This design was run with modified .lib files in place of the original ASAP7 PDK's. Gate delays, capacitances and power were changed (see the excerpt below), so these are not the results of the original ASAP7. The PDK's .lef, .gds and wire RC files are unchanged.

## config.mk

```make
export PLATFORM = asap7
export DESIGN_NAME = result_bcd_display
export DESIGN_NICKNAME = d
export VERILOG_FILES = /design/src/rtl/result_bcd_display.sv
export SDC_FILE = /design/constraint.sdc
export NUM_CORES = 1
export LEC_CHECK = 0
export ABC_AREA = 1
export BUFFER_PORTS_ARGS = -buffer_cell BUFx2_ASAP7_75t_R
export CAP_MARGIN = 20
export CORE_MARGIN = 1
export CORE_UTILIZATION = 53
export CORNER = WC
export DETAILED_ROUTE_END_ITERATION = 10
export PLACE_DENSITY = 0.79
export SLEW_MARGIN = 40
export SYNTH_ARGS = -nofsm -noshare
export SYNTH_HDL_FRONTEND = slang
export SYNTH_SLANG_ARGS = --single-unit
export TNS_END_PERCENT = 1
export WC_NLDM_LIB_FILES = /design/modified/asap7sc7p5t_AO_RVT_SS_nldm_211120.lib /design/modified/asap7sc7p5t_INVBUF_RVT_SS_nldm_220122.lib /design/modified/asap7sc7p5t_OA_RVT_SS_nldm_211120.lib /design/modified/asap7sc7p5t_SIMPLE_RVT_SS_nldm_211120.lib /design/modified/asap7sc7p5t_SEQ_RVT_SS_nldm_220123.lib
```

## constraint.sdc

```tcl
# times in ps, capacitances in fF
create_clock -name clk -period 494 [get_ports clk]
set_input_delay 49.4 -clock clk [delete_from_list [all_inputs] [get_ports clk]]
set_output_delay 49.4 -clock clk [all_outputs]
set_load 5 [all_outputs]
```

## src/rtl/result_bcd_display.sv

```systemverilog
// result_bcd_display: turns the ALU result into five BCD digits with a serial
// double-dabble engine (one result bit per clock). It then registers the
// 7-segment patterns for every digit and for the sign digit.
// Outputs change only when a conversion finishes, so the display never shows
// a partially converted value.
module result_bcd_display #(
    parameter bit BLANK_LZ = 1'b1,
    parameter int WIDTH    = 15
) (
    input  logic             clk,
    input  logic             rst,
    input  logic [WIDTH-1:0] res_in,
    input  logic             res_valid,
    input  logic             signed_mode,
    output logic             busy,
    output logic             done,
    output logic             neg,
    output logic [19:0]      bcd,
    output logic [6:0]       seg0,
    output logic [6:0]       seg1,
    output logic [6:0]       seg2,
    output logic [6:0]       seg3,
    output logic [6:0]       seg4,
    output logic [6:0]       seg_sign,
    output logic [1:0]       state_dbg
);

    localparam int NDIG = 5;
    localparam logic [6:0] SEG_ZERO  = 7'h3F;
    localparam logic [6:0] SEG_MINUS = 7'h40;
    // Digits 1..4 show blank out of reset when leading zeros are suppressed.
    localparam logic [6:0] SEG_HI_RST = BLANK_LZ ? 7'h00 : SEG_ZERO;

    typedef enum logic [1:0] {
        IDLE  = 2'd0,
        SHIFT = 2'd1,
        DONE  = 2'd2
    } state_t;

    state_t              state_q;
    logic [WIDTH-1:0]    shreg_q;
    logic [4*NDIG-1:0]   scratch_q;
    logic [3:0]          cnt_q;
    logic                neg_next_q;

    logic [WIDTH-1:0]    mag_d;
    logic                neg_d;
    logic [4*NDIG-1:0]   scratch_adj;
    logic [4*NDIG-1:0]   scratch_d;
    logic [WIDTH-1:0]    shreg_d;
    logic [3:0]          nib;
    logic [NDIG-1:0]     zero_dig;
    logic [NDIG-1:0]     blank_dig;
    logic [6:0]          seg0_d, seg1_d, seg2_d, seg3_d, seg4_d;

    assign state_dbg = state_q;

    // Active-high {g,f,e,d,c,b,a} pattern; values above 9 never occur and stay dark.
    function automatic logic [6:0] seg7(input logic [3:0] n);
        case (n)
            4'd0:    seg7 = 7'h3F;
            4'd1:    seg7 = 7'h06;
            4'd2:    seg7 = 7'h5B;
            4'd3:    seg7 = 7'h4F;
            4'd4:    seg7 = 7'h66;
            4'd5:    seg7 = 7'h6D;
            4'd6:    seg7 = 7'h7D;
            4'd7:    seg7 = 7'h07;
            4'd8:    seg7 = 7'h7F;
            4'd9:    seg7 = 7'h6F;
            default: seg7 = 7'h00;
        endcase
    endfunction

    // Magnitude and sign of the incoming result (two's complement only in signed mode).
    always_comb begin
        mag_d = res_in;
        neg_d = 1'b0;
        if (signed_mode && res_in[WIDTH-1]) begin
            mag_d = ~res_in + WIDTH'(1);
            neg_d = 1'b1;
        end
    end

    // Add-3 correction of every nibble >= 5, then the one-bit left shift of {scratch, shreg}.
    always_comb begin
        scratch_adj = '0;
        nib         = '0;
        for (int i = 0; i < NDIG; i++) begin
            nib = scratch_q[4*i +: 4];
            scratch_adj[4*i +: 4] = (nib >= 4'd5) ? nib + 4'd3 : nib;
        end
        scratch_d = {scratch_adj[4*NDIG-2:0], shreg_q[WIDTH-1]};
        shreg_d   = {shreg_q[WIDTH-2:0], 1'b0};
    end

    // Leading-zero blanking: a digit blanks when it and all digits above it are zero.
    always_comb begin
        zero_dig  = '0;
        blank_dig = '0;
        for (int i = 0; i < NDIG; i++) begin
            zero_dig[i] = (scratch_q[4*i +: 4] == 4'd0);
        end
        blank_dig[4] = BLANK_LZ && zero_dig[4];
        blank_dig[3] = blank_dig[4] && zero_dig[3];
        blank_dig[2] = blank_dig[3] && zero_dig[2];
        blank_dig[1] = blank_dig[2] && zero_dig[1];
        blank_dig[0] = 1'b0;
        seg0_d = seg7(scratch_q[3:0]);
        seg1_d = blank_dig[1] ? 7'h00 : seg7(scratch_q[7:4]);
        seg2_d = blank_dig[2] ? 7'h00 : seg7(scratch_q[11:8]);
        seg3_d = blank_dig[3] ? 7'h00 : seg7(scratch_q[15:12]);
        seg4_d = blank_dig[4] ? 7'h00 : seg7(scratch_q[19:16]);
    end

    // Control FSM: capture in IDLE, shift one bit per clock, publish all outputs in DONE.
    always_ff @(posedge clk or negedge rst) begin
        if (!rst) begin
            state_q    <= IDLE;
            shreg_q    <= '0;
            scratch_q  <= '0;
            cnt_q      <= '0;
            neg_next_q <= 1'b0;
            busy       <= 1'b0;
            done       <= 1'b0;
            neg        <= 1'b0;
            bcd        <= '0;
            seg0       <= SEG_ZERO;
            seg1       <= SEG_HI_RST;
            seg2       <= SEG_HI_RST;
            seg3       <= SEG_HI_RST;
            seg4       <= SEG_HI_RST;
            seg_sign   <= 7'h00;
        end else begin
            case (state_q)
                IDLE: begin
                    done <= 1'b0;
                    if (res_valid) begin
                        shreg_q    <= mag_d;
                        neg_next_q <= neg_d;
                        scratch_q  <= '0;
                        cnt_q      <= '0;
                        busy       <= 1'b1;
                        state_q    <= SHIFT;
                    end
                end
                SHIFT: begin
                    scratch_q <= scratch_d;
                    shreg_q   <= shreg_d;
                    cnt_q     <= cnt_q + 4'd1;
                    if (cnt_q == 4'(WIDTH - 1)) begin
                        state_q <= DONE;
                    end
                end
                DONE: begin
                    bcd      <= scratch_q;
                    neg      <= neg_next_q;
                    seg0     <= seg0_d;
                    seg1     <= seg1_d;
                    seg2     <= seg2_d;
                    seg3     <= seg3_d;
                    seg4     <= seg4_d;
                    seg_sign <= neg_next_q ? SEG_MINUS : 7'h00;
                    done     <= 1'b1;
                    busy     <= 1'b0;
                    state_q  <= IDLE;
                end
                default: begin
                    state_q <= IDLE;
                    busy    <= 1'b0;
                    done    <= 1'b0;
                end
            endcase
        end
    end

endmodule

```

## asap7_excerpts/config.mk

```make
# Some lines of asap7/config.mk
# A value set with ?= is a default, which the design's own settings replace.
export DONT_USE_CELLS          = *x1p*_ASAP7* *xp*_ASAP7*
export DONT_USE_CELLS          += SDF* ICG*
export MIN_ROUTING_LAYER       ?= M2
export MIN_CLK_ROUTING_LAYER   ?= M4
export MAX_ROUTING_LAYER       ?= M7
```

## asap7_excerpts/tech.lef

```lef
# Some lines of asap7/lef/asap7_tech_1x_201209.lef
LAYER M2
  TYPE ROUTING ;
  DIRECTION HORIZONTAL ;
  WIDTH 0.018 ;
  PITCH 0.045 0.036 ;
END M2
LAYER M3
  TYPE ROUTING ;
  DIRECTION VERTICAL ;
  PITCH 0.036 ;
  WIDTH 0.018 ;
END M3
LAYER M4
  TYPE ROUTING ;
  DIRECTION HORIZONTAL ;
  PITCH 0.048 ;
  WIDTH 0.024 ;
END M4
LAYER M5
  TYPE ROUTING ;
  DIRECTION VERTICAL ;
  PITCH 0.048 ;
  WIDTH 0.024 ;
END M5
LAYER M6
  TYPE ROUTING ;
  DIRECTION HORIZONTAL ;
  PITCH 0.064 ;
  WIDTH 0.032 ;
END M6
LAYER M7
  TYPE ROUTING ;
  DIRECTION VERTICAL ;
  PITCH 0.064 ;
  WIDTH 0.032 ;
  TYPE ROUTING ;
  DIRECTION VERTICAL ;
END M7
# Some lines of asap7/lef/asap7sc7p5t_28_R_1x_220121a.lef
SITE asap7sc7p5t
  CLASS CORE ;
  SIZE 0.054 BY 0.270 ;
END asap7sc7p5t
```

## asap7_excerpts/setRC.tcl

```tcl
# Some lines of asap7/setRC.tcl
# Resistance in kohm and capacitance in fF, per um of wire. Final timing uses extracted values instead.
set_layer_rc -layer M2 -resistance 4.62311E-02 -capacitance 1.84542E-01
set_layer_rc -layer M3 -resistance 3.63251E-02 -capacitance 1.53955E-01
set_layer_rc -layer M4 -resistance 2.03083E-02 -capacitance 1.89434E-01
set_layer_rc -layer M5 -resistance 1.93005E-02 -capacitance 1.71593E-01
set_layer_rc -layer M6 -resistance 1.18619E-02 -capacitance 1.76146E-01
set_layer_rc -layer M7 -resistance 1.25311E-02 -capacitance 1.47030E-01
set_wire_rc -signal -resistance 3.23151E-02 -capacitance 1.73323E-01
set_wire_rc -clock -resistance 5.13971E-02 -capacitance 1.44549E-01
```

## asap7_excerpts/modified/cells.lib

```liberty
/* modified .lib (not the original values) */
/* An excerpt, not the whole library; the values are the modified ones that the flow read. It holds,
   for a selection of cell families, the type with the most total area after synthesis of run 1. It
   also covers part of the worst setup path after layout of run 1. Delay tables are given for some
   arcs of that path, cut to the rows and columns near its slews and loads. Of an arc's conditions,
   only those that set its delay on the path are kept. Further tables are examples, with their first
   few index points only. Units and nominal conditions, the same in each file, are given once.
   Everything else is left out. */
/* /design/modified/asap7sc7p5t_AO_RVT_SS_nldm_211120.lib (modified) */
library (asap7sc7p5t_AO_RVT_SS_nldm_211120) {
  delay_model : table_lookup;
  capacitive_load_unit (1,ff);
  leakage_power_unit : "1pW";
  time_unit : "1ps";
  voltage_unit : "1V";
  nom_voltage : 0.63;
  lu_table_template (delay_template_7x7_x1) {
    variable_1 : input_net_transition;
    variable_2 : total_output_net_capacitance;
  }
  cell (AO21x1_ASAP7_75t_R) {
    area : 0.08748;
    leakage_power () {
      value : 2361.44;
    }
    pin (Y) {
      direction : output;
      function : "(A1 * A2) + (B)";
      max_capacitance : 46.08;
      timing () {
        related_pin : "A1";
        timing_sense : positive_unate;
        timing_type : combinational;
        cell_rise (delay_template_7x7_x1) {
          index_1 ("5, 10, 20");
          index_2 ("0.72, 1.44");
          values ( \
            "38.5127, 46.708", \
            "40.4835, 48.6837", \
            "44.2954, 52.4419" \
          );
        }
      }
    }
    pin (A1) {
      direction : input;
      capacitance : 0.432185;
    }
    pin (A2) {
      direction : input;
      capacitance : 0.443732;
    }
    pin (B) {
      direction : input;
      capacitance : 0.444478;
    }
  }
}
/* /design/modified/asap7sc7p5t_INVBUF_RVT_SS_nldm_220122.lib (modified) */
library (asap7sc7p5t_INVBUF_RVT_SS_nldm_211120) {
  lu_table_template (delay_template_7x7_x1) {
    variable_1 : input_net_transition;
    variable_2 : total_output_net_capacitance;
  }
  power_lut_template (power_template_7x7_x1) {
    variable_1 : input_transition_time;
    variable_2 : total_output_net_capacitance;
  }
  cell (BUFx2_ASAP7_75t_R) {
    area : 0.0729;
    leakage_power () {
      value : 2979.72;
    }
    pin (Y) {
      direction : output;
      function : "A";
      max_capacitance : 92.16;
    }
    pin (A) {
      direction : input;
      capacitance : 0.521695;
    }
  }
  cell (BUFx6f_ASAP7_75t_R) {
    area : 0.1458;
    pin (Y) {
      direction : output;
      function : "A";
      max_capacitance : 184.32;
      timing () {
        related_pin : "A";
        timing_sense : positive_unate;
        timing_type : combinational;
        cell_rise (delay_template_7x7_x1) {
          index_1 ("10, 20, 40");
          index_2 ("11.52, 23.04");
          values ( \
            "47.7805, 66.2403", \
            "52.9396, 71.3591", \
            "62.5982, 81.0047" \
          );
        }
      }
    }
    pin (A) {
      direction : input;
      capacitance : 1.15282;
    }
  }
  cell (INVx1_ASAP7_75t_R) {
    area : 0.04374;
    leakage_power () {
      value : 1513.32;
    }
    pin (Y) {
      direction : output;
      function : "!A";
      max_capacitance : 46.08;
      internal_power () {
        related_pin : "A";
        rise_power (power_template_7x7_x1) {
          index_1 ("5, 10, 20");
          index_2 ("0.72, 1.44, 2.88");
          values ( \
            "0.0958784, 0.0973585, 0.0984107", \
            "0.0931376, 0.0952473, 0.0964876", \
            "0.0899971, 0.0914557, 0.09301" \
          );
        }
      }
    }
    pin (A) {
      direction : input;
      capacitance : 0.463013;
    }
  }
  cell (INVx2_ASAP7_75t_R) {
    area : 0.05832;
    pin (Y) {
      direction : output;
      function : "!A";
      max_capacitance : 92.16;
      timing () {
        related_pin : "A";
        timing_sense : negative_unate;
        timing_type : combinational;
        cell_rise (delay_template_7x7_x1) {
          index_1 ("20, 40");
          index_2 ("1.44, 2.88");
          values ( \
            "18.0375, 24.2359", \
            "23.8798, 32.5536" \
          );
        }
      }
    }
    pin (A) {
      direction : input;
      capacitance : 0.887488;
    }
  }
}
/* /design/modified/asap7sc7p5t_OA_RVT_SS_nldm_211120.lib (modified) */
library (asap7sc7p5t_OA_RVT_SS_nldm_211120) {
  lu_table_template (delay_template_7x7_x1) {
    variable_1 : input_net_transition;
    variable_2 : total_output_net_capacitance;
  }
  cell (OA21x2_ASAP7_75t_R) {
    area : 0.10206;
    pin (Y) {
      direction : output;
      function : "(A1 * B) + (A2 * B)";
      max_capacitance : 92.16;
      timing () {
        related_pin : "A2";
        timing_sense : positive_unate;
        timing_type : combinational;
        cell_rise (delay_template_7x7_x1) {
          index_1 ("20, 40, 80, 160");
          index_2 ("1.44, 2.88");
          values ( \
            "46.4729, 54.2298", \
            "55.0048, 62.7282", \
            "68.1892, 76.0508", \
            "86.4495, 94.4243" \
          );
        }
      }
    }
    pin (A1) {
      direction : input;
      capacitance : 0.477095;
    }
    pin (A2) {
      direction : input;
      capacitance : 0.504919;
    }
    pin (B) {
      direction : input;
      capacitance : 0.494395;
    }
  }
  cell (OAI21x1_ASAP7_75t_R) {
    area : 0.11664;
    leakage_power () {
      value : 2214.68;
    }
    pin (Y) {
      direction : output;
      function : "(!A1 * !A2) + (!B)";
      max_capacitance : 46.08;
      timing () {
        related_pin : "B";
        timing_sense : negative_unate;
        timing_type : combinational;
        when : "(!A1 * A2)";
        cell_fall (delay_template_7x7_x1) {
          index_1 ("20, 40, 80");
          index_2 ("0.72, 1.44, 2.88");
          values ( \
            "21.9822, 26.4893, 35.1024", \
            "28.6745, 34.5557, 44.4393", \
            "37.6449, 45.8255, 59.0117" \
          );
        }
      }
    }
    pin (A1) {
      direction : input;
      capacitance : 0.956263;
    }
    pin (A2) {
      direction : input;
      capacitance : 0.813161;
    }
    pin (B) {
      direction : input;
      capacitance : 1.08583;
    }
  }
}
/* /design/modified/asap7sc7p5t_SIMPLE_RVT_SS_nldm_211120.lib (modified) */
library (asap7sc7p5t_SIMPLE_RVT_SS_nldm_211120) {
  lu_table_template (delay_template_7x7_x1) {
    variable_1 : input_net_transition;
    variable_2 : total_output_net_capacitance;
  }
  power_lut_template (power_template_7x7_x1) {
    variable_1 : input_transition_time;
    variable_2 : total_output_net_capacitance;
  }
  cell (AND3x1_ASAP7_75t_R) {
    area : 0.08748;
    leakage_power () {
      value : 2216.47;
    }
    pin (Y) {
      direction : output;
      function : "(A * B * C)";
      max_capacitance : 46.08;
      timing () {
        related_pin : "A";
        timing_sense : positive_unate;
        timing_type : combinational;
        cell_rise (delay_template_7x7_x1) {
          index_1 ("5, 10, 20");
          index_2 ("0.72, 1.44");
          values ( \
            "40.1301, 47.4304", \
            "41.6449, 48.9021", \
            "45.1172, 52.3957" \
          );
        }
      }
    }
    pin (A) {
      direction : input;
      capacitance : 0.406014;
    }
    pin (B) {
      direction : input;
      capacitance : 0.378238;
    }
    pin (C) {
      direction : input;
      capacitance : 0.377654;
    }
  }
  cell (NAND2x1_ASAP7_75t_R) {
    area : 0.08748;
    leakage_power () {
      value : 2264.18;
    }
    pin (Y) {
      direction : output;
      function : "(!A) + (!B)";
      max_capacitance : 46.08;
      timing () {
        related_pin : "B";
        timing_sense : negative_unate;
        timing_type : combinational;
        cell_rise (delay_template_7x7_x1) {
          index_1 ("10, 20, 40");
          index_2 ("0.72, 1.44");
          values ( \
            "20.3832, 27.6134", \
            "25.6201, 32.5868", \
            "33.734, 42.906" \
          );
        }
      }
    }
    pin (A) {
      direction : input;
      capacitance : 0.980393;
    }
    pin (B) {
      direction : input;
      capacitance : 0.979911;
    }
  }
  cell (NOR2x1_ASAP7_75t_R) {
    area : 0.08748;
    leakage_power () {
      value : 1663.61;
    }
    pin (Y) {
      direction : output;
      function : "(!A * !B)";
      max_capacitance : 46.08;
      timing () {
        related_pin : "B";
        timing_sense : negative_unate;
        timing_type : combinational;
        cell_fall (delay_template_7x7_x1) {
          index_1 ("40, 80, 160");
          index_2 ("1.44, 2.88");
          values ( \
            "28.3819, 37.3227", \
            "38.7428, 51.0123", \
            "53.2759, 70.5659" \
          );
        }
      }
      internal_power () {
        related_pin : "B";
        rise_power (power_template_7x7_x1) {
          index_1 ("5, 10");
          index_2 ("0.72, 1.44, 2.88");
          values ( \
            "0.236363, 0.239803, 0.241692", \
            "0.230026, 0.234152, 0.237604" \
          );
        }
      }
    }
    pin (A) {
      direction : input;
      capacitance : 0.874391;
    }
    pin (B) {
      direction : input;
      capacitance : 0.888758;
    }
  }
  cell (OR3x1_ASAP7_75t_R) {
    area : 0.08748;
    leakage_power () {
      value : 1454.11;
    }
    pin (Y) {
      direction : output;
      function : "(A) + (B) + (C)";
      max_capacitance : 46.08;
      timing () {
        related_pin : "A";
        timing_sense : positive_unate;
        timing_type : combinational;
        cell_rise (delay_template_7x7_x1) {
          index_1 ("5, 10");
          index_2 ("0.72, 1.44, 2.88");
          values ( \
            "24.0635, 30.1596, 41.8411", \
            "26.245, 32.3711, 44.1076" \
          );
        }
      }
    }
    pin (A) {
      direction : input;
      capacitance : 0.494261;
    }
    pin (B) {
      direction : input;
      capacitance : 0.459813;
    }
    pin (C) {
      direction : input;
      capacitance : 0.460282;
    }
  }
  cell (TIEHIx1_ASAP7_75t_R) {
    area : 0.04374;
    leakage_power () {
      value : 1.94105;
    }
    pin (H) {
      direction : output;
      function : "1";
    }
  }
  cell (XOR2x2_ASAP7_75t_R) {
    area : 0.16038;
    leakage_power () {
      value : 7241.37;
    }
    pin (Y) {
      direction : output;
      function : "(A * !B) + (!A * B)";
      max_capacitance : 92.16;
      timing () {
        related_pin : "A";
        timing_sense : positive_unate;
        timing_type : combinational;
        when : "!B";
        cell_rise (delay_template_7x7_x1) {
          index_1 ("5, 10, 20");
          index_2 ("1.44, 2.88");
          values ( \
            "41.4676, 49.1323", \
            "43.2961, 50.9444", \
            "46.446, 54.094" \
          );
        }
      }
    }
    pin (A) {
      direction : input;
      capacitance : 0.669331;
    }
    pin (B) {
      direction : input;
      capacitance : 0.711913;
    }
  }
}
/* /design/modified/asap7sc7p5t_SEQ_RVT_SS_nldm_220123.lib (modified) */
library (asap7sc7p5t_SEQ_RVT_SS_nldm_220123) {
  lu_table_template (delay_template_7x7) {
    variable_1 : input_net_transition;
    variable_2 : total_output_net_capacitance;
  }
  power_lut_template (passive_power_template_7x1) {
    variable_1 : input_transition_time;
  }
  cell (DFFASRHQNx1_ASAP7_75t_R) {
    area : 0.37908;
    leakage_power () {
      value : 8168.96;
    }
    pin (QN) {
      direction : output;
      function : "IQN";
      max_capacitance : 46.08;
      timing () {
        related_pin : "CLK";
        timing_sense : non_unate;
        timing_type : rising_edge;
        cell_fall (delay_template_7x7) {
          index_1 ("40, 80, 160");
          index_2 ("5.76, 11.52");
          values ( \
            "147.828, 183.163", \
            "159.788, 195.128", \
            "176.704, 212.066" \
          );
        }
      }
    }
    pin (CLK) {
      direction : input;
      capacitance : 0.386244;
      internal_power () {
        when : "(!D * !RESETN * !SETN * !QN)";
        rise_power (passive_power_template_7x1) {
          index_1 ("5, 10");
          values ( \
            "0.29293, 0.29076" \
          );
        }
      }
    }
    pin (D) {
      direction : input;
      capacitance : 0.469752;
    }
    pin (RESETN) {
      direction : input;
      capacitance : 0.626582;
    }
    pin (SETN) {
      direction : input;
      capacitance : 0.913505;
    }
    ff (IQN,IQNN) {
      clear : "!SETN";
      clocked_on : "CLK";
      next_state : "!D";
      preset : "!RESETN";
    }
  }
}
```

(results with the modified .lib)
-- Word level (Yosys, flattened, before mapping)
Memories as Yosys holds them, arrays and structs flattened. A register that Yosys moved wholly into a read port is not among the register bits.
Index checks and enable logic that the tools add are counted.
- memory bits (read-only): 560
- output and inout port bits: 67
- flip-flop bits (word level): 100
- memories kept: 5
- bitwise operators: 2
- add/subtract/negate cells: 7
- $lt $le $gt $ge: 5
- equality and inequality tests: 5
- multiplexer cells: 24
- reductions and logical operators: 15
- memory list (memory ; words ; width ; rd ports ; clocked after memory_dff ; write ports ; RTL line ; source):
    (name not given) ; 16 ; 7 ; 1 ; 1 ; 0 ; 60 ; case (n)
    (name not given) ; 16 ; 7 ; 1 ; 0 ; 0 ; 60 ;
    (name not given) ; 16 ; 7 ; 1 ; 0 ; 0 ; 60 ;
    (name not given) ; 16 ; 7 ; 1 ; 0 ; 0 ; 60 ;
    (name not given) ; 16 ; 7 ; 1 ; 0 ; 0 ; 60 ;
- operators with widths (operator ; count):
    case mux 20 bit (2 select lines) ; 1
    2-to-1 mux 7 bit ; 5
    2-to-1 mux 15 bit ; 2
    case mux 15 bit (2 select lines) ; 1
    >= comparator 4 x 3 -> 1 bit, second input constant ; 5
    2-to-1 mux 20 bit ; 1
    2-to-1 mux 4 bit ; 5
    adder 4 x 2 -> 4 bit, second input constant ; 4
    logical NOT 4 bit ; 4
    adder 15 x 1 -> 15 bit, second input constant ; 1
    NOT 15 bit ; 1
    case mux 4 bit (2 select lines) ; 1
    AND reduction 2 bit ; 4
    adder 4 x 1 -> 4 bit, second input constant ; 1
    equality test 4 bit, second input constant ; 1
    logical AND 1 bit ; 4
    2-to-1 mux 2 bit ; 2
    inequality test 2 bit, second input constant ; 2
    case mux 1 bit (2 select lines) ; 2
    case mux 2 bit (2 select lines) ; 1
    adder 3 x 2 -> 3 bit, second input constant ; 1
    2-to-1 mux 3 bit ; 1
    equality test 2 x 1 -> 1 bit, second input constant ; 1
    equality test 2 bit, second input constant ; 1
    other kinds (5) ; 6

-- Logic depth before layout (Yosys ltp)
Gate-level depths: netlist of run 1.
- word-level depth: 5
- mapped depth: 9
- gate-level depth less buffers: 8

-- Worst setup path before layout of run 1
No wires, ideal clock.
- path type: reg-to-reg
- start: register scratch_q[12]
- end: register scratch_q[13]
- data required time: 456.6 ps
- path slack: 2.3 ps
- data arrival time: 454.3 ps
- stages on the path, launching flop included: 8
- setup time: 37.4 ps
- cell sequence: DFFASRHQNx1 INVx1 NOR2x1 NOR2x1 NOR2x1 XOR2x2 AO22x1 BUFx2
- word-level cells in the longest chain between the ends: 3
- elaborated cells on any way between the ends: 4
- those cells by class: add/sub: 1; order compare: 1; mux: 2
- RTL lines (what ; RTL line ; source):
    from (decl) ; 42 ; logic [4*NDIG-1:0] scratch_q;
    from (signal assigned) ; 148 ; scratch_q <= scratch_d;
    adder 4 x 2 -> 4 bit / >= comparator 4 x 3 -> 1 bit (equally long branches) ; 91 ; scratch_adj[4*i +: 4] = (nib >= 4'd5) ? nib + 4'd3 : nib;
    2-to-1 mux 4 bit (*) ; 91 ;
    case mux 20 bit (2 select lines) (*) ; 135 ; case (state_q)
Every way passes the cells marked *; elsewhere a longest branch is shown, timed or not.
A chain may end at the register's enable or synchronous reset.

-- Worst setup path in the final report of run 1
- start: register state_q[1] (netlist: state_dbg[1])
- end: register shreg_q[8]
- word-level cells in the longest chain between the ends: 3
- elaborated cells on any way between the ends: 6
- those cells by class: eq/ne: 2; mux: 1; reduce/logical: 3
- RTL lines (what ; RTL line ; source):
    from (decl) ; 40 ; state_t state_q;
    from (signal assigned) ; 119 ; state_q <= IDLE;
    from (signal assigned) ; 144 ; state_q <= SHIFT;
    from (signal assigned) ; 152 ; state_q <= DONE;
    equality test 2 x 1 -> 1 bit / logical NOT 2 bit (equally long branches) ; 135 ;
    nonzero test 2 bit (no line) / inequality test 2 bit (equally long branches) ; n/a ;
    AND reduction 2 bit (no line) ; n/a ;
    to (signal assigned) ; 139 ; shreg_q <= mag_d;
    to (signal assigned) ; 149 ; shreg_q <= shreg_d;
    to (decl) ; 41 ; logic [WIDTH-1:0] shreg_q;
Several ways; a longest one is shown, not always the timed one.

-- Use of the excerpt's cells after synthesis of run 1
- instances and area (cell type ; count ; total area (sq um)):
    DFFASRHQNx1 ; 100 ; 37.908
    NOR2x1 ; 78 ; 6.823
    INVx1 ; 126 ; 5.511
    OAI21x1 ; 47 ; 5.482
    AO21x1 ; 55 ; 4.811
    NAND2x1 ; 47 ; 4.112
    BUFx2 ; 37 ; 2.697
    AND3x1 ; 30 ; 2.624
    OA21x2 ; 25 ; 2.552
    XOR2x2 ; 10 ; 1.604
    OR3x1 ; 7 ; 0.612
    BUFx6f ; 3 ; 0.437
    INVx2 ; 4 ; 0.233
    TIEHIx1 ; 1 ; 0.044
    other types (19) ; 104 ; 12.626
    total ; 674 ; 88.078

-- Cell delays on the worst setup path of the routed design of run 1
Loads are pin plus wire capacitance. Wire resistance can move a delay away from a plain table lookup.
- path type: reg-to-reg
- launch clock arrival: 149.3 ps
- arcs (cell type ; arc ; edge in and out ; input wire delay (ps) ; input transition (ps) ; load (fF) ; arc delay (ps)):
    DFFASRHQNx1 ; CLK -> QN ; rise -> fall ; 0.0 ; 62.1 ; 6.09 ; 156.2
    INVx4 ; A -> Y ; fall -> rise ; 0.6 ; 99.6 ; 4.02 ; 39.1
    NOR2x1 ; B -> Y ; rise -> fall ; 0.4 ; 50.0 ; 2.14 ; 35.7
    INVx2 ; A -> Y ; fall -> rise ; 0.1 ; 39.4 ; 2.50 ; 29.9
    BUFx6f ; A -> Y ; rise -> rise ; 0.2 ; 35.1 ; 15.57 ; 65.2
    OA21x2 ; A2 -> Y ; rise -> rise ; 2.8 ; 66.5 ; 1.31 ; 63.0
    OAI21x1 ; B -> Y ; rise -> fall ; 0.1 ; 26.6 ; 1.06 ; 26.5
    NAND2x1 ; B -> Y ; fall -> rise ; 0.1 ; 28.7 ; 0.56 ; 27.4
- data arrival time: 596.4 ps
- data required time: 605.7 ps
- path slack: 9.3 ps

(results with the modified .lib)
==> impl_table.tex, run 1 <==
\begin{tabular}{lr}
\hline
Metric & Value \\
\hline
\multicolumn{2}{l}{\textbf{STA}} \\
\quad Minimum period implied by the final worst setup slack & 485 ps \\
\quad Max Clock Skew & between 10 and 15 ps \\
\quad Setup Total Neg Slack & 0 ps \\
\quad Max-slew violation count & 0 \\
\quad Fraction of the cycle the final worst path needs & between 90\% and 100\% \\
\quad RSZ-0062 raised after global routing & true \\
\quad Worst-margin pin slew & around 160 ps \\
\quad Worst slew margin relative to its limit & between 40\% and 50\% \\
\quad Count of final hold-check violations & 0 \\
\quad Final setup vio count & 0 \\
\quad Worst hold margin & $\sim$20 ps \\
\quad Maximum clock frequency & approximately 2100 MHz \\
\quad Final setup slack of the worst path & between 9 and 10 ps \\
\multicolumn{2}{l}{\textbf{Worst setup path}} \\
\quad Beginning of the critical path & state\_dbg[1] \\
\quad Crit end category & flip-flop \\
\quad Capture point of the critical path & shreg\_q[8] \\
\quad Maximum fanout encountered on the critical timing path & 17 \\
\quad Critical path start-end classification & reg -> reg \\
\quad Worst endpoint data arrival time & a little under 600 ps \\
\quad Worst reg2reg setup slack & approximately 9.3 ps \\
\quad Critical Path RT & roughly 610 ps \\
\quad Capturing point of the worst reg2reg path & shreg\_q[8] \\
\quad Category of the worst setup path launch point & flip-flop \\
\quad R2R depth & 7 \\
\quad Worst reg2reg path startpoint & state\_dbg[1] \\
\multicolumn{2}{l}{\textbf{Final layout}} \\
\quad Most common cell after layout, fill and taps aside & BUFx2\_ASAP7\_75t\_R \\
\quad Layout Area Growth over Synthesis & 18.5\% \\
\quad Commonest cells after routing, fill and taps aside & 128 x BUFx2\_ASAP7\_75t\_R, 126 x INVx1\_ASAP7\_75t\_R, 100 x DFFASRHQNx1\_ASAP7\_75t\_R, 100 x TIEHIx1\_ASAP7\_75t\_R, 78 x NOR2x1\_ASAP7\_75t\_R \\
\quad Fill cell total of the finished layout & between 800 and 900 \\
\quad \# diodes & 0 \\
\quad Total number of nets in the final design & 900 \\
\quad Share of layout cells above drive strength 1 & 25.4\% \\
\multicolumn{2}{l}{\textbf{Die}} \\
\quad Chip Height & 14.9 µm \\
\quad Die footprint & $\sim$220 µm² \\
\quad IO Pins & 86 \\
\quad Number of core rows & between 40 and 50 \\
\quad Initial standard-cell utilization of the core & a little over half \\
\quad Area of the core region & 163 µm² \\
\quad Die W & about 15 µm \\
\multicolumn{2}{l}{\textbf{Place}} \\
\quad HPWL after detailed placement & 1.27 mm \\
\quad Worst setup slack before clock tree synthesis & 16.0 ps \\
\quad Weighted congestion at the end of routability-driven global placement & about 0.56 \\
\quad Number of port buffers & between 70 and 80 \\
\multicolumn{2}{l}{\textbf{Detailed routing}} \\
\quad M4 wirelength from detailed routing & 170 µm \\
\quad Remaining number of nets flagged by the antenna check after routing & 0 \\
\quad DRC viols & 0 \\
\quad Count of vias placed by the detailed router & 6,327 \\
\quad M3 WL & $\sim$860 µm \\
\quad Wire length the detailed router placed on M2 & between 500 and 600 µm \\
\quad DRT Pass-1 Iters & 3 \\
\quad Average wire per cell in the routed design & 1.69 µm \\
\quad Via density & approximately 6.5 \\
\quad Final routed wirelength across all metal layers & between 1.5 and 2 mm \\
\quad Violation count after the first detailed-route iteration & 119 \\
\multicolumn{2}{l}{\textbf{Synth}} \\
\quad Sequential-to-total area share from yosys stat & 43.0\% \\
\quad Syn Std Cell Area & roughly 88 µm² \\
\quad Syn Area/Cell & approximately 0.13 µm² \\
\quad \#FFs+latches synth & 100 \\
\quad Number of warnings printed during yosys synthesis & 1 \\
\quad Count of unique library cells instantiated by Yosys & 33 \\
\quad Synthesized instance count & around 670 \\
\multicolumn{2}{l}{\textbf{Run status}} \\
\quad Run status & finished clean \\
\multicolumn{2}{l}{\textbf{Min path}} \\
\quad Worst hold path type & in -> async \\
\multicolumn{2}{l}{\textbf{Power and ir drop}} \\
\quad Leakage power figure & $\sim$1.7 µW \\
\quad Peak VDD IR & 0.00327 V \\
\quad Power density of the placed cells & between 10,000 and 15,000 nW/µm² \\
\multicolumn{2}{l}{\textbf{Clock network}} \\
\quad Clk root buf & BUFx4\_ASAP7\_75t\_R \\
\quad Latest clock arrival within the worst-skew pair & 150 ps \\
\quad Clock tree from TritonCTS & built \\
\quad Cts bufs inserted & 9 \\
\quad Clock transition at the registers of the reported paths & around 63 ps \\
\quad Clock buffer depth & 2 \\
\quad Number of levels in the clock H-tree & 3 \\
\quad \# clock sinks & 100 \\
\multicolumn{2}{l}{\textbf{GRT}} \\
\quad Global route total overflow & 0 \\
\quad Global-route wire length before repair & 2.78 mm \\
\quad Vias in the first global route & around 6,000 \\
\quad Global-route usage over all layers & 9.37\% \\
\quad Maximum number of pins on one net before global-route repair & 43 \\
\multicolumn{2}{l}{\textbf{Flow run}} \\
\quad Max-capacitance violation count & 0 \\
\hline
\end{tabular}
[cells by family (layout without fill, tap and decap cells)]
| family | after synthesis | after routing | share of synthesized area, % |
|---|---|---|---|
| compound gates | 191 | 191 | 24.2 |
| simple gates | 188 | 188 | 19.2 |
| buf+inv | 182 | 290 | 11.4 |
| flops | 100 | 100 | 43.0 |
| xor+xnor | 11 | 11 | 2.00 |
| other cells | 2 | 106 | 0.0993 |
[worst min-delay path by stage]
stage,depth (start not counted),to,startpoint,slack (ps)
global route,6,shreg_q[13],res_in[13],19
global placement,1,seg3[2],seg3[2],94
detailed placement,1,seg1[2],rst,60
floorplan,0,seg0[0],rst,3
finish,4,seg2[0],rst,20
CTS,4,shreg_q[2],res_in[2],0.3
[report_power, final]
part	internal [µW]	switching [µW]	leakage, µW	total (µW)
registers	366	50.0	0.426	417
clock network	38.0	59.7	0.0520	97.7
logic	313	358	1.27	673
[layer usage]
metal	GRT usage, %	part of all wire (%)	vias up
M1	-	-	2432
M7	0	0	-
M4	2.61	10	56
M5	2.73	2.6	0
M6	0	0	0
M3	19.6	52	427
M2	20.7	35	3412
[stage by stage]
| stage | total power (µW) | instance area, µm² | util, % | cells |
|---|---|---|---|---|
| floorplan | 1000 | 92.6 | - | 778 |
| global placement | 1080 | 100 | 61.5 | 939 |
| detailed placement | 1090 | 101 | 61.9 | 941 |
| CTS | 1190 | 104 | 63.8 | 977 |
| global route | 1230 | 104 | 64.0 | 980 |
| finish | 1190 | 104 | 64.0 | 980 |
[Yosys cell counts]
library cell	instances	area share [%]
OA22x2_ASAP7_75t_R	2	0.33
BUFx2_ASAP7_75t_R	37	3.1
XNOR2x2_ASAP7_75t_R	1	0.18
OA211x2_ASAP7_75t_R	3	0.40
AND2x2_ASAP7_75t_R	18	1.8
BUFx6f_ASAP7_75t_R	3	0.50
TIEHIx1_ASAP7_75t_R	1	0.050
OA21x2_ASAP7_75t_R	25	2.9
OR3x1_ASAP7_75t_R	7	0.70
AOI22x1_ASAP7_75t_R	6	0.99
INVx3_ASAP7_75t_R	3	0.25
AO32x1_ASAP7_75t_R	5	0.66
AOI211x1_ASAP7_75t_R	3	0.60
INVx1_ASAP7_75t_R	126	6.3
NAND3x1_ASAP7_75t_R	2	0.36
OAI22x1_ASAP7_75t_R	16	2.6
OR2x2_ASAP7_75t_R	1	0.099
XOR2x2_ASAP7_75t_R	10	1.8
NOR2x2_ASAP7_75t_R	1	0.17
NAND2x1_ASAP7_75t_R	47	4.7
AOI21x1_ASAP7_75t_R	20	2.6
OAI21x1_ASAP7_75t_R	47	6.2
INVx2_ASAP7_75t_R	4	0.26
INVx4_ASAP7_75t_R	1	0.099
DFFASRHQNx1_ASAP7_75t_R	100	43
TIELOx1_ASAP7_75t_R	1	0.050
NOR2x1_ASAP7_75t_R	78	7.7
BUFx3_ASAP7_75t_R	7	0.70
AO22x1_ASAP7_75t_R	9	1.3
AO21x1_ASAP7_75t_R	55	5.5
AND3x1_ASAP7_75t_R	30	3.0
NOR3x1_ASAP7_75t_R	4	0.73
BUFx12f_ASAP7_75t_R	1	0.30
[cell type report]
type                    instances  area (µm²)  area share, %
inverters                     134        6.05           5.80
repair buffers                140        11.3           10.8
tie cells                     106        4.64           4.44
clock inverters                 5       0.437          0.419
clock buffers                  11        1.33           1.27
flip-flops and latches        100        37.9           36.3
well taps                      94        2.74           2.63
multi-input cells             390        40.0           38.3
[state kept, by name, indices dropped and copies added, names as in the netlist]
| name | cells |
|---|---|
| bcd | 20 |
| busy | 1 |
| cnt_q | 4 |
| done | 1 |
| neg_next_q | 1 |
| scratch_q | 20 |
| seg0 | 7 |
| seg1 | 7 |
| seg2 | 7 |
| seg3 | 7 |
| seg4 | 7 |
| seg_sign | 1 |
| shreg_q | 15 |
| state_dbg | 2 |
[critical path: stages (launching register included)]
cell                     delay [ps]
DFFASRHQNx1_ASAP7_75t_R         156
INVx4_ASAP7_75t_R                39
NOR2x1_ASAP7_75t_R               36
INVx2_ASAP7_75t_R                30
BUFx6f_ASAP7_75t_R               65
OA21x2_ASAP7_75t_R               63
OAI21x1_ASAP7_75t_R              26
NAND2x1_ASAP7_75t_R              27
[timing repair]
action / in CTS / in global routing
setup buffers: 0 / 0
setup endpoints to repair: 0 / 9
hold endpoints to repair: 71 / 3
resized for setup: 0 / 3
hold buffers: 20 / 3
(Power assumes the default switching activity.)
==> inputs of run 2 (changes only) <==
==> constraint.sdc (replaced) <==
# times in ps, capacitances in fF
create_clock -name clk -period 494 [get_ports clk]
set_input_delay 74.1 -clock clk [delete_from_list [all_inputs] [get_ports clk]]
set_output_delay 74.1 -clock clk [all_outputs]
set_load 5 [all_outputs]
(results with the modified .lib)
==> impl_table.tex, run 2 (synthesized netlist as in run 1, its figures left out) <==
\begin{tabular}{lr}
\hline
Metric & Value \\
\hline
\multicolumn{2}{l}{\textbf{Detailed routing}} \\
\quad Count of vias placed by the detailed router & 6,194 (-2.1\%) \\
\quad Remaining number of nets flagged by the antenna check after routing & 0 (unchanged) \\
\quad DRT Pass-1 Iters & 4 (+1) \\
\quad Violation count after the first detailed-route iteration & 175 (+47\%) \\
\quad Average wire per cell in the routed design & 1.69 µm (-0.26\%) \\
\quad Final routed wirelength across all metal layers & 1.63 mm (-2.0\%) \\
\quad Via density & 6.43 (-0.37\%) \\
\quad DRC viols & 0 (unchanged) \\
\multicolumn{2}{l}{\textbf{Die}} \\
\quad Die W & 14.9 µm (unchanged) \\
\quad Chip Height & 14.9 µm (unchanged) \\
\quad Number of core rows & 47 (unchanged) \\
\quad Die footprint & 222 µm² (unchanged) \\
\quad IO Pins & 86 (unchanged) \\
\quad Initial standard-cell utilization of the core & 54.0\% (unchanged) \\
\quad Area of the core region & 163 µm² (unchanged) \\
\multicolumn{2}{l}{\textbf{Worst setup path}} \\
\quad Critical Path RT & 607 ps (+2 ps) \\
\quad Crit end category & flip-flop \\
\quad Category of the worst setup path launch point & flip-flop \\
\quad Critical path start-end classification & reg -> reg \\
\quad Maximum fanout encountered on the critical timing path & 43 (+26) \\
\quad Worst endpoint data arrival time & 608 ps (+12 ps) \\
\quad Worst reg2reg setup slack & -0.7 ps (-10 ps) \\
\multicolumn{2}{l}{\textbf{Final layout}} \\
\quad Commonest cells after routing, fill and taps aside & 127 x INVx1\_ASAP7\_75t\_R, 109 x BUFx2\_ASAP7\_75t\_R, 100 x DFFASRHQNx1\_ASAP7\_75t\_R, 100 x TIEHIx1\_ASAP7\_75t\_R, 78 x NOR2x1\_ASAP7\_75t\_R \\
\quad Most common cell after layout, fill and taps aside & INVx1\_ASAP7\_75t\_R \\
\quad Total number of nets in the final design & 885 (-1.7\%) \\
\quad Post-layout utilization of the core & 63.5\% (-0.48 points) \\
\quad Layout Area Growth over Synthesis & 17.6\% \\
\quad Share of layout cells above drive strength 1 & 23.9\% (-1.5 points) \\
\quad \# diodes & 0 (unchanged) \\
\quad Registers with the most flip-flops & bcd x20, scratch\_q x20, shreg\_q x15 \\
\quad Final standard cell area without fillers & 104 µm² (-0.75\%) \\
\multicolumn{2}{l}{\textbf{STA}} \\
\quad Fraction of the cycle the final worst path needs & 100\% (+2.0 points) \\
\quad Worst slew margin relative to its limit & 53.1\% (+3.9 points) \\
\quad Final setup slack of the worst path & -0.733 ps (-10.0 ps) \\
\quad Worst-margin pin slew & 150 ps (-12.6 ps) \\
\quad Max Clock Skew & 10.2 ps (-0.885 ps) \\
\quad Final setup vio count & 1 (+1) \\
\quad Minimum period implied by the final worst setup slack & 495 ps (+10.0 ps) \\
\quad Maximum clock frequency & 2020 MHz (-2.0\%) \\
\quad Count of final hold-check violations & 0 (unchanged) \\
\quad Max-slew violation count & 0 (unchanged) \\
\quad RSZ-0062 raised after global routing & true \\
\quad Worst hold margin & 11.1 ps (-8.91 ps) \\
\multicolumn{2}{l}{\textbf{Place}} \\
\quad HPWL after detailed placement & 1.26 mm (-0.95\%) \\
\quad Number of port buffers & 79 (unchanged) \\
\quad Weighted congestion at the end of routability-driven global placement & 0.537 (-3.6\%) \\
\quad Post-placement cell area & 101 µm² (+0.12\%) \\
\multicolumn{2}{l}{\textbf{GRT}} \\
\quad Vias in the first global route & 5,964 (+0.15\%) \\
\quad Global route total overflow & 0 (unchanged) \\
\quad Global-route usage over all layers & 9.33\% (-0.038 points) \\
\quad Maximum number of pins on one net before global-route repair & 44 (+2.3\%) \\
\quad Global-route wire length before repair & 2.78 mm (-0.22\%) \\
\multicolumn{2}{l}{\textbf{Power and ir drop}} \\
\quad Power density of the placed cells & 11,400 nW/µm² (+0.49\%) \\
\quad Part of the total power dissipated in sequential elements & 35.2\% (about the same) \\
\quad Overall power after layout & 1180 µW (-0.27\%) \\
\quad Peak VDD IR & 0.00328 V (+0.20\%) \\
\quad Sw Share & 38.9\% (-0.48 points) \\
\quad Switch Pwr & 461 µW (-1.5\%) \\
\quad Leakage power figure & 1.76 µW (+0.79\%) \\
\quad Clock network fraction of total power & 7.8\% (-0.4 points) \\
\quad Combinational power share & 57.0\% (+0.3 points) \\
\quad Internal power consumption & 721 µW (+0.52\%) \\
\multicolumn{2}{l}{\textbf{Clock network}} \\
\quad Cts bufs inserted & 9 (unchanged) \\
\quad Clock transition at the registers of the reported paths & 55 ps (-8 ps) \\
\quad Clk root buf & BUFx4\_ASAP7\_75t\_R \\
\quad Clock tree from TritonCTS & built \\
\quad \# clock sinks & 100 (unchanged) \\
\quad Latest clock arrival within the worst-skew pair & 147 ps (-3 ps) \\
\quad Clock buffer depth & 2 (unchanged) \\
\quad Number of levels in the clock H-tree & 3 (unchanged) \\
\multicolumn{2}{l}{\textbf{Flow run}} \\
\quad Max-capacitance violation count & 0 (unchanged) \\
\multicolumn{2}{l}{\textbf{Min path}} \\
\quad Worst hold path type & in -> reg \\
\multicolumn{2}{l}{\textbf{Run status}} \\
\quad Run status & finished, violations left \\
\quad Violations in the final reports & setup timing \\
\hline
\end{tabular}
-- run 2: final timing paths --
| check | start | endpoint | depth (start not counted) |
|---|---|---|---|
| min reg2reg | seg0[3] | seg0[3] | 1 |
| max | state_dbg[1] | bcd[7] | 5 |
| max in group asynchronous | rst | seg0[4] | 5 |
| max reg2reg | state_dbg[1] | bcd[7] | 5 |
| min | res_in[13] | shreg_q[13] | 5 |
| min in group asynchronous | rst | scratch_q[8] | 4 |
-- run 2: layer usage --
metal / vias up / wire length (µm) / track usage, %
M7: - / 0 / 0
M6: 0 / 0 / 0
M5: 0 / 44 / 2.73
M4: 49 / 150 / 2.52
M3: 345 / 824 / 19.3
M2: 3400 / 609 / 20.9
M1: 2400 / - / -
-- run 2: worst max-delay path, cell delays in order, from the launching register on --
cell,delay [ps]
DFFASRHQNx1_ASAP7_75t_R,130
BUFx6f_ASAP7_75t_R,64
NOR2x2_ASAP7_75t_R,32
BUFx16f_ASAP7_75t_R,68
BUFx2_ASAP7_75t_R,86
AO21x1_ASAP7_75t_R,59
-- run 2: what timing repair did --
item,in CTS,in global routing
setup endpoints to repair,2,27
resized for setup,5,10
endpoints found under the hold margin,78,0
hold buffers,6,0
pin swaps,0,0
setup buffers,1,0
-- run 2: final cells by class --
| type | count | area, µm² |
|---|---|---|
| clock inverters | 2 | 0.131 |
| repair buffers | 125 | 10.6 |
| tie cells | 106 | 4.64 |
| multi-input cells | 390 | 40.0 |
| well taps | 94 | 2.74 |
| fillers | 852 | 59.5 |
| flip-flops and latches | 100 | 37.9 |
| clock buffers | 12 | 1.47 |
| inverters | 134 | 6.07 |
-- run 2: power groups by stage --
stage	sequential [µW]	combinational, µW	clock [µW]
after detailed placement	425	668	0
after floorplan	417	587	0
after CTS	417	674	93.8
after global routing	422	711	98.9
after global placement	423	660	0
final	417	675	91.9
-- run 2: metrics by stage --
step	worst slack [ps]	std cells	TNS, ps
2_1_floorplan	2.29	778	0
3_3_place_gp	28.6	940	0
3_5_place_dp	21.1	942	0
4_1_cts	1.70	963	0
5_1_grt	-11.0	963	-42.6
6_report	-0.733	963	-0.733
